`config.mk`:
```
export PLATFORM = ihp-sg13g2
export DESIGN_NAME = cla_pipe_addsub
export DESIGN_NICKNAME = d
export VERILOG_FILES = /design/src/rtl/cla_pkg.sv /design/src/rtl/cla_group.sv /design/src/rtl/cla_pipe_addsub.sv
export SDC_FILE = /design/constraint.sdc
export NUM_CORES = 1
export LEC_CHECK = 0
export BUFFER_PORTS_ARGS = -buffer_cell sg13g2_buf_2
export CORE_MARGIN = 22
export CORE_UTILIZATION = 45
export CTS_CLUSTER_SIZE = 8
export DETAILED_ROUTE_END_ITERATION = 8
export HOLD_SLACK_MARGIN = 0.06
export PLACE_DENSITY = 0.68
export SYNTH_ARGS = -nofsm -noshare
export SYNTH_HDL_FRONTEND = slang
export SYNTH_SLANG_ARGS = --single-unit
```
`constraint.sdc`:
```
create_clock -name i_clk -period 2.94 [get_ports i_clk]
set_input_delay 0.441 -clock i_clk [delete_from_list [all_inputs] [get_ports i_clk]]
set_output_delay 0.441 -clock i_clk [all_outputs]
set_load 0.05 [all_outputs]
```
`src/rtl/cla_pkg.sv`:
```
// Shared types and helpers for the pipelined carry-lookahead adder/subtractor.
package cla_pkg;

    typedef enum logic [1:0] {
        OP_ADD = 2'd0,
        OP_SUB = 2'd1,
        OP_CMP = 2'd2
    } op_e;

    typedef struct packed {
        logic cout;
        logic zero;
        logic ovf;
        logic lt;
        logic ltu;
    } flags_t;

    // Number of lookahead groups in a word.
    function automatic int ngroup(input int width, input int group);
        return width / group;
    endfunction

endpackage

```
`src/rtl/cla_group.sv`:
```
// One GROUP-bit carry-lookahead group: local sum plus group generate/propagate.
module cla_group #(
    parameter int GROUP = 4
) (
    input  logic [GROUP-1:0] a,
    input  logic [GROUP-1:0] b,
    input  logic             cin,
    output logic [GROUP-1:0] sum,
    output logic             gg,
    output logic             gp
);

    logic [GROUP-1:0] g;
    logic [GROUP-1:0] p;
    logic [GROUP-1:0] c;
    logic             gen_acc;

    // Bit carries inside the group and the group generate, which does not depend on cin.
    always_comb begin
        g       = a & b;
        p       = a ^ b;
        c       = '0;
        c[0]    = cin;
        gen_acc = 1'b0;
        for (int i = 0; i < GROUP - 1; i++) begin
            c[i+1] = g[i] | (p[i] & c[i]);
        end
        for (int i = 0; i < GROUP; i++) begin
            gen_acc = g[i] | (p[i] & gen_acc);
        end
        sum = p ^ c;
        gg  = gen_acc;
        gp  = &p;
    end

endmodule

```
`src/rtl/cla_pipe_addsub.sv`:
```
// Pipelined carry-lookahead adder/subtractor with compare flags and valid/ready flow control.
module cla_pipe_addsub
    import cla_pkg::*;
#(
    parameter int WIDTH  = 32,
    parameter int GROUP  = 4,
    parameter int STAGES = 1
) (
    input  logic             i_clk,
    input  logic             i_rst_n,
    input  logic             i_valid,
    output logic             o_ready,
    input  logic [1:0]       i_op,
    input  logic [WIDTH-1:0] i_a,
    input  logic [WIDTH-1:0] i_b,
    output logic             o_valid,
    input  logic             i_ready,
    output logic [WIDTH-1:0] o_sum,
    output logic             o_cout,
    output logic             o_zero,
    output logic             o_ovf,
    output logic             o_lt,
    output logic             o_ltu
);

    localparam int NGROUP = ngroup(WIDTH, GROUP);
    localparam int NG_LO  = NGROUP / STAGES;
    localparam int LO_W   = WIDTH / STAGES;

    if ((STAGES != 1 && STAGES != 2) || (WIDTH % (GROUP * STAGES) != 0)) begin : gen_bad_cfg
        $error("cla_pipe_addsub: WIDTH must be a multiple of GROUP*STAGES and STAGES must be 1 or 2");
    end

    logic              in_sub;
    logic [WIDTH-1:0]  op_a;
    logic [WIDTH-1:0]  op_bp;
    logic [WIDTH-1:0]  sum_w;
    logic [NGROUP-1:0] grp_cin;
    logic [NGROUP-1:0] gg;
    logic [NGROUP-1:0] gp;
    logic              chain_cout;
    logic              out_ready;

    logic              fin_valid;
    logic [WIDTH-1:0]  fin_sum;
    logic              fin_cout;
    logic              fin_zero;
    logic              fin_a_msb;
    logic              fin_bp_msb;
    logic              fin_add;
    logic              fin_ovf;
    flags_t            fin_flags;
    flags_t            out_flags;

    // Anything other than ADD (including the reserved code) subtracts.
    assign in_sub = (i_op != OP_ADD);

    for (genvar k = 0; k < NGROUP; k++) begin : gen_grp
        cla_group #(.GROUP(GROUP)) u_grp (
            .a   (op_a[k*GROUP +: GROUP]),
            .b   (op_bp[k*GROUP +: GROUP]),
            .cin (grp_cin[k]),
            .sum (sum_w[k*GROUP +: GROUP]),
            .gg  (gg[k]),
            .gp  (gp[k])
        );
    end

    assign chain_cout = gg[NGROUP-1] | (gp[NGROUP-1] & grp_cin[NGROUP-1]);
    assign out_ready  = ~o_valid | i_ready;

    if (STAGES == 2) begin : gen_two
        logic            s1_valid;
        logic            s1_ready;
        logic            s1_carry;
        logic            s1_lo_zero;
        logic [LO_W-1:0] s1_lo_sum;
        logic [LO_W-1:0] s1_a_hi;
        logic [LO_W-1:0] s1_b_hi;
        logic [1:0]      s1_op;
        logic            s1_sub;
        logic            lo_cout;
        logic [LO_W-1:0] lo_bp;
        logic [LO_W-1:0] hi_bp;

        // The low half works on the live request; the high half on the registered operands.
        assign lo_bp  = in_sub ? ~i_b[LO_W-1:0] : i_b[LO_W-1:0];
        assign s1_sub = (s1_op != OP_ADD);
        assign hi_bp  = s1_sub ? ~s1_b_hi : s1_b_hi;
        assign op_a   = {s1_a_hi, i_a[LO_W-1:0]};
        assign op_bp  = {hi_bp, lo_bp};

        assign grp_cin[0] = in_sub;
        for (genvar k = 1; k < NGROUP; k++) begin : gen_chain
            if (k == NG_LO) begin : gen_cut
                assign grp_cin[k] = s1_carry;
            end else begin : gen_link
                assign grp_cin[k] = gg[k-1] | (gp[k-1] & grp_cin[k-1]);
            end
        end

        assign lo_cout  = gg[NG_LO-1] | (gp[NG_LO-1] & grp_cin[NG_LO-1]);
        assign s1_ready = ~s1_valid | out_ready;

        // Stage-1 register: low-half result, its carry and zero, plus raw high operands and op.
        always_ff @(posedge i_clk) begin
            if (!i_rst_n) begin
                s1_valid   <= 1'b0;
                s1_carry   <= 1'b0;
                s1_lo_zero <= 1'b0;
                s1_lo_sum  <= '0;
                s1_a_hi    <= '0;
                s1_b_hi    <= '0;
                s1_op      <= '0;
            end else if (s1_ready) begin
                s1_valid <= i_valid;
                if (i_valid) begin
                    s1_carry   <= lo_cout;
                    s1_lo_zero <= (sum_w[LO_W-1:0] == '0);
                    s1_lo_sum  <= sum_w[LO_W-1:0];
                    s1_a_hi    <= i_a[WIDTH-1:LO_W];
                    s1_b_hi    <= i_b[WIDTH-1:LO_W];
                    s1_op      <= i_op;
                end
            end
        end

        assign fin_valid  = s1_valid;
        assign fin_sum    = {sum_w[WIDTH-1:LO_W], s1_lo_sum};
        assign fin_cout   = chain_cout;
        assign fin_zero   = s1_lo_zero & (sum_w[WIDTH-1:LO_W] == '0);
        assign fin_a_msb  = s1_a_hi[LO_W-1];
        assign fin_bp_msb = hi_bp[LO_W-1];
        assign fin_add    = ~s1_sub;
        assign o_ready    = s1_ready;
    end else begin : gen_one
        assign op_a  = i_a;
        assign op_bp = in_sub ? ~i_b : i_b;

        assign grp_cin[0] = in_sub;
        for (genvar k = 1; k < NGROUP; k++) begin : gen_chain
            assign grp_cin[k] = gg[k-1] | (gp[k-1] & grp_cin[k-1]);
        end

        assign fin_valid  = i_valid;
        assign fin_sum    = sum_w;
        assign fin_cout   = chain_cout;
        assign fin_zero   = (sum_w == '0);
        assign fin_a_msb  = i_a[WIDTH-1];
        assign fin_bp_msb = op_bp[WIDTH-1];
        assign fin_add    = ~in_sub;
        assign o_ready    = out_ready;
    end

    assign fin_ovf = (fin_a_msb == fin_bp_msb) & (fin_sum[WIDTH-1] != fin_a_msb);

    // Merge the final flags; compare flags only mean something for SUB/CMP.
    always_comb begin
        fin_flags      = '0;
        fin_flags.cout = fin_cout;
        fin_flags.zero = fin_zero;
        fin_flags.ovf  = fin_ovf;
        fin_flags.lt   = ~fin_add & (fin_sum[WIDTH-1] ^ fin_ovf);
        fin_flags.ltu  = ~fin_add & ~fin_cout;
    end

    // Output register: loads when the consumer side has room, holds under backpressure.
    always_ff @(posedge i_clk) begin
        if (!i_rst_n) begin
            o_valid   <= 1'b0;
            o_sum     <= '0;
            out_flags <= '0;
        end else if (out_ready) begin
            o_valid <= fin_valid;
            if (fin_valid) begin
                o_sum     <= fin_sum;
                out_flags <= fin_flags;
            end
        end
    end

    assign o_cout = out_flags.cout;
    assign o_zero = out_flags.zero;
    assign o_ovf  = out_flags.ovf;
    assign o_lt   = out_flags.lt;
    assign o_ltu  = out_flags.ltu;

endmodule

```
==> flow_metrics.py, run 1 <==
metrics = {
    "final_layout": {
        "antenna_diode_count": 0,
        "design.final.nets": 1096,
        "instances_no_fill": 1026,
        "seq_area_um2": 1860,
        "drive_above_1_share": 0.135,
        "num-fill-cells": 1406,
        "area_occupied_by_multi_input_gates_um2": 7250,
        "synthToLayoutAreaGrowth_pct": 13.3,
        "final_design_utilization": 0.522,
    },
    "placement": {
        "placement_setup_slack_ns": -0.0464,
        "port_buffers": 108,
        "routability_driven_placement_congestion_ratio": 0.539,
        "post-dp-hpwl_um": 20300,
        "dp_cells": 1010,
    },
    "yosys": {
        "leading_area_contributor_after_synthesis": "sg13g2_dfrbpq_1",
        "ys_types": 37,
        "postSynth.topFlopCell": "sg13g2_dfrbpq_1",
        "synth_most_common_cell": "sg13g2_o21ai_1",
        "synth_top_cells_by_count": "sg13g2_o21ai_1 (81), sg13g2_nand2_1 (74), sg13g2_nor2_1 (72), sg13g2_xnor2_1 (72), sg13g2_buf_1 (66)",
        "synth.yosys.warnings": 1,
        "synth.cell_area_um2": 10200,
        "synth_cells": 866,
        "synth_top_cell_area_share": 0.182,
        "yosysSeqAreaShare": 0.182,
        "synth.area.top_cells": "sg13g2_dfrbpq_1 (18%), sg13g2_xnor2_1 (10%), sg13g2_o21ai_1 (7.2%), sg13g2_a21oi_1 (5.4%), sg13g2_nand2_1 (5.3%)",
        "post_syn_area_per_cell_um2": 11.8,
        "synth_seq_cells": 38,
    },
    "global_routing": {
        "antenna_found_initial": 0,
        "global_route.usage.total": 0.0817,
        "via_count_of_the_first_global_routing_pass": 6060,
        "use_metal3": 0.132,
        "grt_pass1_wl_um": 37400,
        "pin_count_of_the_biggest_net_entering_global_routing": 9,
        "grt-ovfl-total": 0,
        "gr-usage-metal4": 0.000232,
        "grtUsagemetal2": 0.202,
        "grt_most_used_layer": "Metal2",
    },
    "timing": {
        "fin_ws_ns": 0.176,
        "number_of_max_fanout_violations_in_the_final_report": 0,
        "finalCriticalPeriod_ns": 2.76,
        "max_slew.worst_pin.slew_ns": 0.331,
        "setup-tns-final_ns": 0,
        "setup_repair_after_global_routing_missed_its_margin": "no",
        "finalSetupViolCount": 0,
        "worst_slew_margin_relative_to_its_limit": 0.868,
        "number_of_max_slew_violations_in_the_final_report": 0,
        "period_share": 0.940,
        "max_freq_mhz": 362,
        "finalHoldViolCount": 0,
        "fin_worst_skew_ns": 0.00140,
    },
    "critical_path": {
        "worst_ep_arrival_time_ns": 2.81,
        "crit_path_top_delay_cell": "sg13g2_a221oi_1",
        "crit_startpoint": "i_op[0]",
        "r2r_start": "o_valid$_SDFFE_PN0P_",
        "critPathBufInv": 5,
        "crit_path_max_incr_delay_ns": 0.23,
        "rrSetupSlack_ns": 1.27,
        "ff2ff_path_depth": 10,
        "path_cells": "buf_2 -> nor2_2 -> buf_4 -> buf_2 -> xnor2_1 -> a221oi_1 -> a221oi_1 -> a21o_1 -> a221oi_1 -> buf_2 -> buf_1 -> o21ai_1 -> nand3_1 -> a21o_1 -> o21ai_1 -> mux2_1 -> a21oi_2",
        "path_class": "in2reg",
        "endpoint_kind": "register",
        "critical-path-top-delay-family": "compound AO/OA/AOI/OAI gates",
        "timing.critical_path.from_type": "input port",
        "timing.rr.end": "o_zero$_SDFFE_PN0P_",
        "crit_fanout": 8,
        "worst-endpoint-required_ns": 2.99,
    },
    "power_and_ir_drop": {
        "power_per_cell_area_nw_per_um2": 173,
        "net-switching-power_uw": 672,
        "leakage_nw": 695,
        "clock_power_share": 0.180,
        "p_seq_frac": 0.396,
        "combinational_share_of_power": 0.425,
        "worst_ir_drop_vdd_mv": 1.94,
        "internal-power_mw": 1.33,
        "power.share.switching": 0.336,
        "total_power_mw": 2.00,
    },
    "route": {
        "first_iter_violations": 296,
        "drt-total-wl_um": 23800,
        "detailed_route_wire_length_per_cell_um": 23.2,
        "drcViolationCount": 0,
        "vias_per_cell": 5.93,
        "detail_route.first_pass.iterations": 4,
        "detail-route-antenna-nets": 0,
        "num_vias": 6088,
    },
    "cts": {
        "cts_max_path_buffers": 2,
        "cts_max_level": 3,
        "worstSkewPairLatency_ns": 0.17,
        "clk_root_buf": "sg13g2_buf_8",
        "tritoncts.num_buffers": 9,
        "clkTransAtPathRegs_ns": 0.03,
        "cts_tree": "built",
        "cts_sinks": 38,
    },
    "floorplanning": {
        "tap-cell-count": 0,
        "floorplan.die.height_um": 195,
        "core-area_um2": 22100,
        "boundaryPins": 109,
        "initial_utilization": 0.461,
        "std_cell_rows": 39,
        "fp.dieW_um": 195,
        "die_area_um2": 37900,
    },
    "flow_run": {
        "cap_violations": 0,
    },
    "hold_path": {
        "hold_class": "reg2reg",
        "worst_hold_startpoint": "o_sum[0]$_SDFFE_PN0P_",
        "min_delay_path_depth": 2,
        "worstHoldEndpoint": "o_sum[0]$_SDFFE_PN0P_",
    },
    "run_status": {
        "status": "complete, no violations",
    },
}
## logic make-up after synthesis
| logic type | Yosys count | synth area share |
|---|---|---|
| simple gates | 373 | 0.333 |
| other cells | 1 | 0.000711 |
| compound gates | 204 | 0.206 |
| mux | 21 | 0.0373 |
| xor+xnor | 94 | 0.134 |
| buf+inv | 135 | 0.106 |
| flops | 38 | 0.182 |
## power by group through the flow
| stage | clock network, mW | logic [mW] | registers, mW |
|---|---|---|---|
| after floorplan | 0 | 0.539 | 0.878 |
| after global placement | 0 | 0.831 | 0.796 |
| after detailed placement | 0 | 0.838 | 0.797 |
| after CTS | 0.366 | 0.841 | 0.792 |
| after global routing | 0.387 | 0.934 | 0.795 |
| final | 0.359 | 0.848 | 0.790 |
## cell usage in the layout, fill, tap and decap left out, types with 9 or more instances in the layout
master,instances
sg13g2_inv_1,39
sg13g2_a21o_1,15
sg13g2_xnor2_1,72
sg13g2_a22oi_1,16
sg13g2_o21ai_1,81
sg13g2_xor2_1,22
sg13g2_or3_1,11
sg13g2_dfrbpq_1,38
sg13g2_buf_8,9
sg13g2_nand2_1,74
sg13g2_tiehi,38
sg13g2_a221oi_1,27
sg13g2_a21oi_1,61
sg13g2_mux2_1,21
sg13g2_or2_1,9
sg13g2_buf_2,118
sg13g2_buf_1,90
sg13g2_nand2b_1,14
sg13g2_nor2_1,72
sg13g2_and3_1,13
sg13g2_and4_1,11
sg13g2_nor3_1,27
sg13g2_nand3_1,44
sg13g2_nand4_1,18
sg13g2_nor2b_1,14
sg13g2_nor4_1,10
sg13g2_and2_1,37
## worst register-to-register path, stage by stage, from the launching register on
cell and delay, ns:
sg13g2_dfrbpq_1 0.17, sg13g2_nand2b_1 0.07, sg13g2_and2_1 0.14, sg13g2_nand4_1 0.11
sg13g2_nand2b_1 0.13, sg13g2_or4_1 0.20, sg13g2_a221oi_1 0.15, sg13g2_nand3b_1 0.11
sg13g2_or4_1 0.20, sg13g2_or4_1 0.16, sg13g2_o21ai_1 0.10
## sequential cells by signal, summed over array words and instances, names as in the netlist
signal / flops
o_ltu: 1
o_zero: 1
o_ovf: 1
o_lt: 1
o_sum: 32
o_cout: 1
o_valid: 1
## final cells by class
cell class	instances	area share
timing repair buffer	210	0.152
multi-input combinational	692	0.627
clock inverter	2	0.000941
sequential	38	0.161
tie	38	0.0238
clock buffer	9	0.0184
inverter	37	0.0174
## per-layer routing
layer / vias to the layer above / routed length, um
Metal5: - / 0
Metal4: 0 / 615
Metal3: 106 / 10600
Metal2: 2680 / 12600
Metal1: 3302 / -
## what timing repair did
action | 4_1_cts | 5_1_grt
gates resized for setup | 0 | 4
setup buffers | 0 | 5
setup endpoints to repair | 0 | 3
hold buffers | 0 | 0
## stage by stage
| step | cell area, um^2 | hold slack (ns) |
|---|---|---|
| 2_1_floorplan | 10500 | 0.413 |
| 3_3_place_gp | 11300 | 0.278 |
| 3_5_place_dp | 11300 | 0.283 |
| 4_1_cts | 11500 | 0.291 |
| 5_1_grt | 11600 | 0.304 |
| 6_report | 11600 | 0.290 |
## worst max path at each step
stage                     cells after the start  slack [ns]             endpoint
after CTS                                    16        0.13  o_zero$_SDFFE_PN0P_
after detailed placement                     16       -0.05  o_zero$_SDFFE_PN0P_
after floorplan                              18        0.32  o_zero$_SDFFE_PN0P_
after global placement                       17        0.03  o_zero$_SDFFE_PN0P_
final                                        17        0.18   o_ovf$_SDFFE_PN0P_
after global routing                         16        0.02  o_zero$_SDFFE_PN0P_
(Power assumes the default switching activity.)
==> run 2, diff against run 1 <==
REMOVE_ABC_BUFFERS = 1   (was not set)
==> run 2 against run 1 <==
  * Sequential cell count unchanged
  * Worst hold slack about the same
  * Worst setup slack improved by 0.0068 ns
  * Final cell count up 1.8%
  * Clock-buffer cell count did not move
  * Non-clock buffer count rose by 18
  * First-iteration DRC count fell by 2.4%
  * Core utilization up 0.93 points
  * Cell area increased by 1.8%
  * Sequential share of layout area down 0.28 points
  * Wire length rose by 1.7%
  * Critical path depth is the same
==> flow_metrics.py, run 2 (synthesized netlist as in run 1, its figures left out) <==
metrics = {
    "final_layout": {
        "synthToLayoutAreaGrowth_pct": 15.3,
        "final_design_utilization": 0.531,
        "antenna_diode_count": 0,
        "drive_above_1_share": 0.142,
        "largest_reg_flops": 32,
        "design.final.nets": 1114,
        "registers.top_by_ff_count": "o_sum",
        "mostFrequentLayoutCells": "sg13g2_buf_2 (122), sg13g2_buf_1 (102), sg13g2_o21ai_1 (81), sg13g2_nand2_1 (74)",
        "seq_area_um2": 1860,
        "num-fill-cells": 1391,
        "final_design_area_no_fill_um2": 11800,
        "layout.cells.most_common": "sg13g2_buf_2",
        "area_occupied_by_multi_input_gates_um2": 7280,
    },
    "route": {
        "vias_per_cell": 6.02,
        "detail_route.first_pass.iterations": 5,
        "detail-route-antenna-nets": 0,
        "drt-total-wl_um": 24300,
        "detailed_route_wire_length_per_cell_um": 23.2,
        "drcViolationCount": 0,
        "num_vias": 6290,
        "first_iter_violations": 289,
    },
    "power_and_ir_drop": {
        "total_power_mw": 2.03,
        "power_per_cell_area_nw_per_um2": 172,
        "leakage_nw": 692,
        "worst_ir_drop_vdd_mv": 3.01,
    },
    "placement": {
        "place_area_um2": 11400,
        "port_buffers": 108,
        "routability_driven_placement_congestion_ratio": 0.554,
        "placement_setup_slack_ns": -0.169,
        "post-dp-hpwl_um": 20600,
    },
    "timing": {
        "finalCriticalPeriod_ns": 2.76,
        "finalSetupViolCount": 0,
        "fin_worst_skew_ns": 0.00311,
        "worst_slew_margin_relative_to_its_limit": 0.867,
        "number_of_max_fanout_violations_in_the_final_report": 0,
        "period_share": 0.938,
        "fin_ws_ns": 0.183,
        "max_freq_mhz": 363,
        "finalHoldViolCount": 0,
        "number_of_max_slew_violations_in_the_final_report": 0,
        "max_slew.worst_pin.slew_ns": 0.335,
    },
    "global_routing": {
        "pin_count_of_the_biggest_net_entering_global_routing": 9,
        "grt-ovfl-total": 0,
        "via_count_of_the_first_global_routing_pass": 6275,
        "global_route.usage.total": 0.0845,
        "gr-usage-metal4": 0,
        "antenna_found_initial": 0,
        "grtUsagemetal2": 0.202,
        "grt_most_used_layer": "Metal2",
        "grt_pass1_wl_um": 38700,
        "use_metal3": 0.142,
    },
    "critical_path": {
        "worst-endpoint-required_ns": 2.99,
        "timing.critical_path.from_type": "input port",
        "crit_path_top_delay_cell": "sg13g2_nand4_1",
        "endpoint_kind": "register",
        "crit_fanout": 8,
        "path_cells": "buf_2 -> or2_2 -> buf_8 -> buf_8 -> buf_4 -> nor4_1 -> mux2_1 -> nand4_1 -> nand3_1 -> buf_1 -> mux2_1 -> a221oi_1 -> xnor2_1 -> nand2_1 -> or4_1 -> or4_1 -> o21ai_1",
        "worst_ep_arrival_time_ns": 2.80,
        "path_class": "in2reg",
        "crit_path_max_incr_delay_ns": 0.20,
    },
    "floorplanning": {
        "std_cell_rows": 39,
        "core-area_um2": 22100,
        "die_area_um2": 37900,
        "tap-cell-count": 0,
        "boundaryPins": 109,
        "initial_utilization": 0.461,
        "fp.dieW_um": 195,
        "floorplan.die.height_um": 195,
    },
    "cts": {
        "cts_max_path_buffers": 2,
        "cts_sinks": 38,
        "clkTransAtPathRegs_ns": 0.03,
        "cts.hold.buffers_added": 0,
        "cts_tree": "built",
        "tritoncts.num_buffers": 9,
        "worstSkewPairLatency_ns": 0.17,
        "cts_max_level": 3,
        "clk_root_buf": "sg13g2_buf_8",
    },
    "flow_run": {
        "cap_violations": 0,
    },
    "run_status": {
        "status": "complete, no violations",
    },
    "hold_path": {
        "hold_class": "reg2reg",
    },
}
[run 2: changes by cell type in the layout (fill, tap and decap cells not counted)]
cell,previous run,this run
sg13g2_buf_2,118,122
sg13g2_nor3_1,27,25
sg13g2_nor3_2,0,2
sg13g2_nor4_2,1,2
sg13g2_nor4_1,10,9
sg13g2_buf_1,90,102
sg13g2_buf_4,2,1
sg13g2_buf_8,9,12
[run 2: final cells by class]
cell class | instances | share of cell area
clock buffers | 9 | 0.0180
flip-flops and latches | 38 | 0.158
multi-input cells | 692 | 0.618
repair buffers | 228 | 0.164
tie cells | 38 | 0.0234
clock inverters | 2 | 0.000925
inverters | 37 | 0.0171
[run 2: where the power goes]
group / switching (mW) / internal (mW)
registers: 0.0193 / 0.771
logic: 0.528 / 0.344
clock network: 0.138 / 0.226
[run 2: final timing paths]
check	start	end	slack, ns	cells past startpoint
max	i_op[1]	o_zero$_SDFFE_PN0P_	0.18	17
min	o_lt$_SDFFE_PN0P_	o_lt$_SDFFE_PN0P_	0.29	2
max reg2reg	o_valid$_SDFFE_PN0P_	o_zero$_SDFFE_PN0P_	1.15	10
min reg2reg	o_lt$_SDFFE_PN0P_	o_lt$_SDFFE_PN0P_	0.29	2
[run 2: layer usage]
metal   share of wire  routed length (um)
Metal2           0.50               12200
Metal3           0.47               11500
Metal4          0.025                 599
Metal5              0                   0
[run 2: critical path: cells and delay by family]
| family | cells | cell delay (ns) |
|---|---|---|
| AND/OR/NAND/NOR | 7 | 1.08 |
| buffers and inverters | 5 | 0.49 |
| multiplexers | 2 | 0.35 |
| AO/OA/AOI/OAI | 2 | 0.26 |
| XOR/XNOR | 1 | 0.17 |
[run 2: what timing repair did]
action                     CTS  global route
resized for setup            0            13
setup buffers                0            13
setup endpoints to repair    0             9
[run 2: stage by stage]
step	hold WS, ns	cells	TNS [ns]
finish	0.290	1044	0
global route	0.302	1044	-0.00764
CTS	0.295	1031	0
detailed placement	0.287	1020	-0.368
global placement	0.284	1018	-0.00248
floorplan	0.410	805	-8.23
==> run 3, diff against run 2 <==
BUFFER_PORTS_ARGS = -buffer_cell sg13g2_buf_4   (was -buffer_cell sg13g2_buf_2)
HOLD_SLACK_MARGIN = 0.15   (was 0.06)
PLACE_DENSITY = 0.71   (was 0.68)
==> run 3 against run 2 <==
  * Sequential power about the same
  * Via count is 0.43% higher
  * Worst hold slack improved by 0.0034 ns
  * Sequential cell count unchanged
  * Non-clock buffer count rose by 12
  * Critical endpoint unchanged
  * Highest routed layer is now Metal5
==> flow_metrics.py, run 3 (synthesized netlist as in run 1, its figures left out) <==
metrics = {
    "cts": {
        "cts.hold.buffers_added": 0,
        "cts_max_path_buffers": 2,
        "post_cts.repair.setup_buffers": 0,
        "cts_tree": "built",
        "cts_max_level": 3,
        "clk_root_buf": "sg13g2_buf_8",
        "worstSkewPairLatency_ns": 0.17,
        "clkTransAtPathRegs_ns": 0.03,
        "tritoncts.num_buffers": 9,
        "post_cts.resized_instances": 0,
        "cts_sinks": 38,
    },
    "timing": {
        "setup_repair_after_global_routing_missed_its_margin": "no",
        "fin_worst_skew_ns": 0.00363,
        "max_freq_mhz": 365,
        "number_of_max_slew_violations_in_the_final_report": 0,
        "finalSetupViolCount": 0,
        "finalCriticalPeriod_ns": 2.74,
        "hold_ws_ns": 0.293,
        "max_slew.worst_pin.slew_ns": 0.340,
        "setup-tns-final_ns": 0,
        "worst_slew_margin_relative_to_its_limit": 0.864,
        "number_of_max_fanout_violations_in_the_final_report": 0,
        "finalHoldViolCount": 0,
        "fin_ws_ns": 0.203,
        "period_share": 0.931,
    },
    "global_routing": {
        "grt_pass1_wl_um": 38900,
        "via_count_of_the_first_global_routing_pass": 6261,
        "global_route.usage.total": 0.0851,
        "grt-ovfl-total": 0,
        "pin_count_of_the_biggest_net_entering_global_routing": 9,
        "antenna_found_initial": 0,
    },
    "final_layout": {
        "layout.cells.most_common": "sg13g2_buf_1",
        "antenna_diode_count": 0,
        "registers.top_by_ff_count": "o_sum",
        "final_design_utilization": 0.560,
        "mostFrequentLayoutCells": "sg13g2_buf_1 (116), sg13g2_buf_4 (110), sg13g2_o21ai_1 (81), sg13g2_nand2_1 (74)",
        "drive_above_1_share": 0.134,
        "final_design_area_no_fill_um2": 12400,
        "synthToLayoutAreaGrowth_pct": 21.4,
        "largest_reg_flops": 32,
        "design.final.nets": 1126,
        "instances_no_fill": 1056,
    },
    "power_and_ir_drop": {
        "clock_power_share": 0.177,
        "total_power_mw": 2.09,
        "net-switching-power_uw": 697,
        "internal-power_mw": 1.40,
        "power_per_cell_area_nw_per_um2": 169,
        "worst_ir_drop_vdd_mv": 2.49,
        "combinational_share_of_power": 0.445,
        "p_seq_frac": 0.378,
        "power.share.switching": 0.333,
        "leakage_nw": 665,
    },
    "route": {
        "vias_per_cell": 5.98,
        "num_vias": 6317,
        "first_iter_violations": 320,
        "drt-total-wl_um": 24400,
        "detailed_route_wire_length_per_cell_um": 23.1,
        "detail_route.first_pass.iterations": 4,
        "drcViolationCount": 0,
        "detail-route-antenna-nets": 0,
    },
    "floorplanning": {
        "tap-cell-count": 0,
        "core-area_um2": 22100,
        "floorplan.die.height_um": 195,
        "std_cell_rows": 39,
        "initial_utilization": 0.461,
        "die_area_um2": 37900,
        "fp.dieW_um": 195,
        "boundaryPins": 109,
    },
    "critical_path": {
        "worst-endpoint-required_ns": 2.99,
        "path_cells": "buf_4 -> or2_1 -> buf_2 -> buf_8 -> buf_2 -> o21ai_1 -> a221oi_1 -> a221oi_1 -> buf_1 -> a21oi_1 -> nor2_1 -> buf_1 -> nand2_1 -> nand4_1 -> nor3_1 -> o21ai_1 -> mux2_1 -> or4_1 -> o21ai_1",
        "critPathBufInv": 6,
        "timing.critical_path.from_type": "input port",
        "ff2ff_path_depth": 10,
        "timing.rr.end": "o_zero$_SDFFE_PN0P_",
        "most_frequent_cell_on_the_critical_path": "sg13g2_o21ai_1",
        "endpoint_kind": "register",
        "r2r_start": "o_valid$_SDFFE_PN0P_",
        "rrSetupSlack_ns": 1.15,
        "path_class": "in2reg",
        "crit_path_top_delay_cell": "sg13g2_or4_1",
        "worst_ep_arrival_time_ns": 2.78,
        "critical-path-top-delay-family": "simple AND/OR/NAND/NOR gates",
        "critical_path_cell_count": 19,
        "crit_fanout": 8,
        "crit_path_max_incr_delay_ns": 0.21,
    },
    "flow_run": {
        "cap_violations": 0,
    },
    "placement": {
        "placement_setup_slack_ns": 0.0404,
        "dp_cells": 1045,
        "routability_driven_placement_congestion_ratio": 0.547,
        "post-dp-hpwl_um": 20900,
        "place_area_um2": 12200,
        "port_buffers": 108,
    },
    "hold_path": {
        "min_delay_path_depth": 2,
        "worstHoldEndpoint": "o_lt$_SDFFE_PN0P_",
        "hold_class": "reg2reg",
        "worst_hold_startpoint": "o_lt$_SDFFE_PN0P_",
    },
    "run_status": {
        "status": "complete, no violations",
    },
}
-- run 3: worst min-delay path: stages (launching register included) --
cell and delay, ns:
sg13g2_dfrbpq_1 0.18, sg13g2_nand3_1 0.04, sg13g2_o21ai_1 0.04
-- run 3: layer usage --
layer   GRT usage  vias to the layer above  wire length [um]
Metal5          0                        -                 3
Metal4    0.00186                        2               656
Metal3      0.142                      118             11400
Metal2      0.204                     2840             12300
Metal1          -                     3357                 -
-- run 3: how the worst max path moves through the flow --
stage                     startpoint             endpoint
final                        i_op[0]  o_zero$_SDFFE_PN0P_
after global routing         i_op[0]  o_zero$_SDFFE_PN0P_
after CTS                    i_op[0]  o_zero$_SDFFE_PN0P_
after detailed placement     i_op[0]  o_zero$_SDFFE_PN0P_
after global placement       i_op[0]  o_zero$_SDFFE_PN0P_
after floorplan              i_op[0]  o_zero$_SDFFE_PN0P_
-- run 3: layout make-up --
cell class	count	area [um^2]
clock buffer	9	212
timing repair buffer	240	2580
tie	38	276
inverter	37	201
sequential	38	1860
clock inverter	2	10.9
multi-input combinational	692	7250
fill	1354	9760
-- run 3: power groups by stage --
stage / logic (mW) / registers (mW) / clock network [mW]
4_1_cts: 0.931 / 0.793 / 0.381
5_1_grt: 1.02 / 0.797 / 0.404
2_1_floorplan: 0.463 / 0.878 / 0
6_report: 0.932 / 0.792 / 0.370
3_3_place_gp: 0.920 / 0.798 / 0
3_5_place_dp: 0.927 / 0.799 / 0
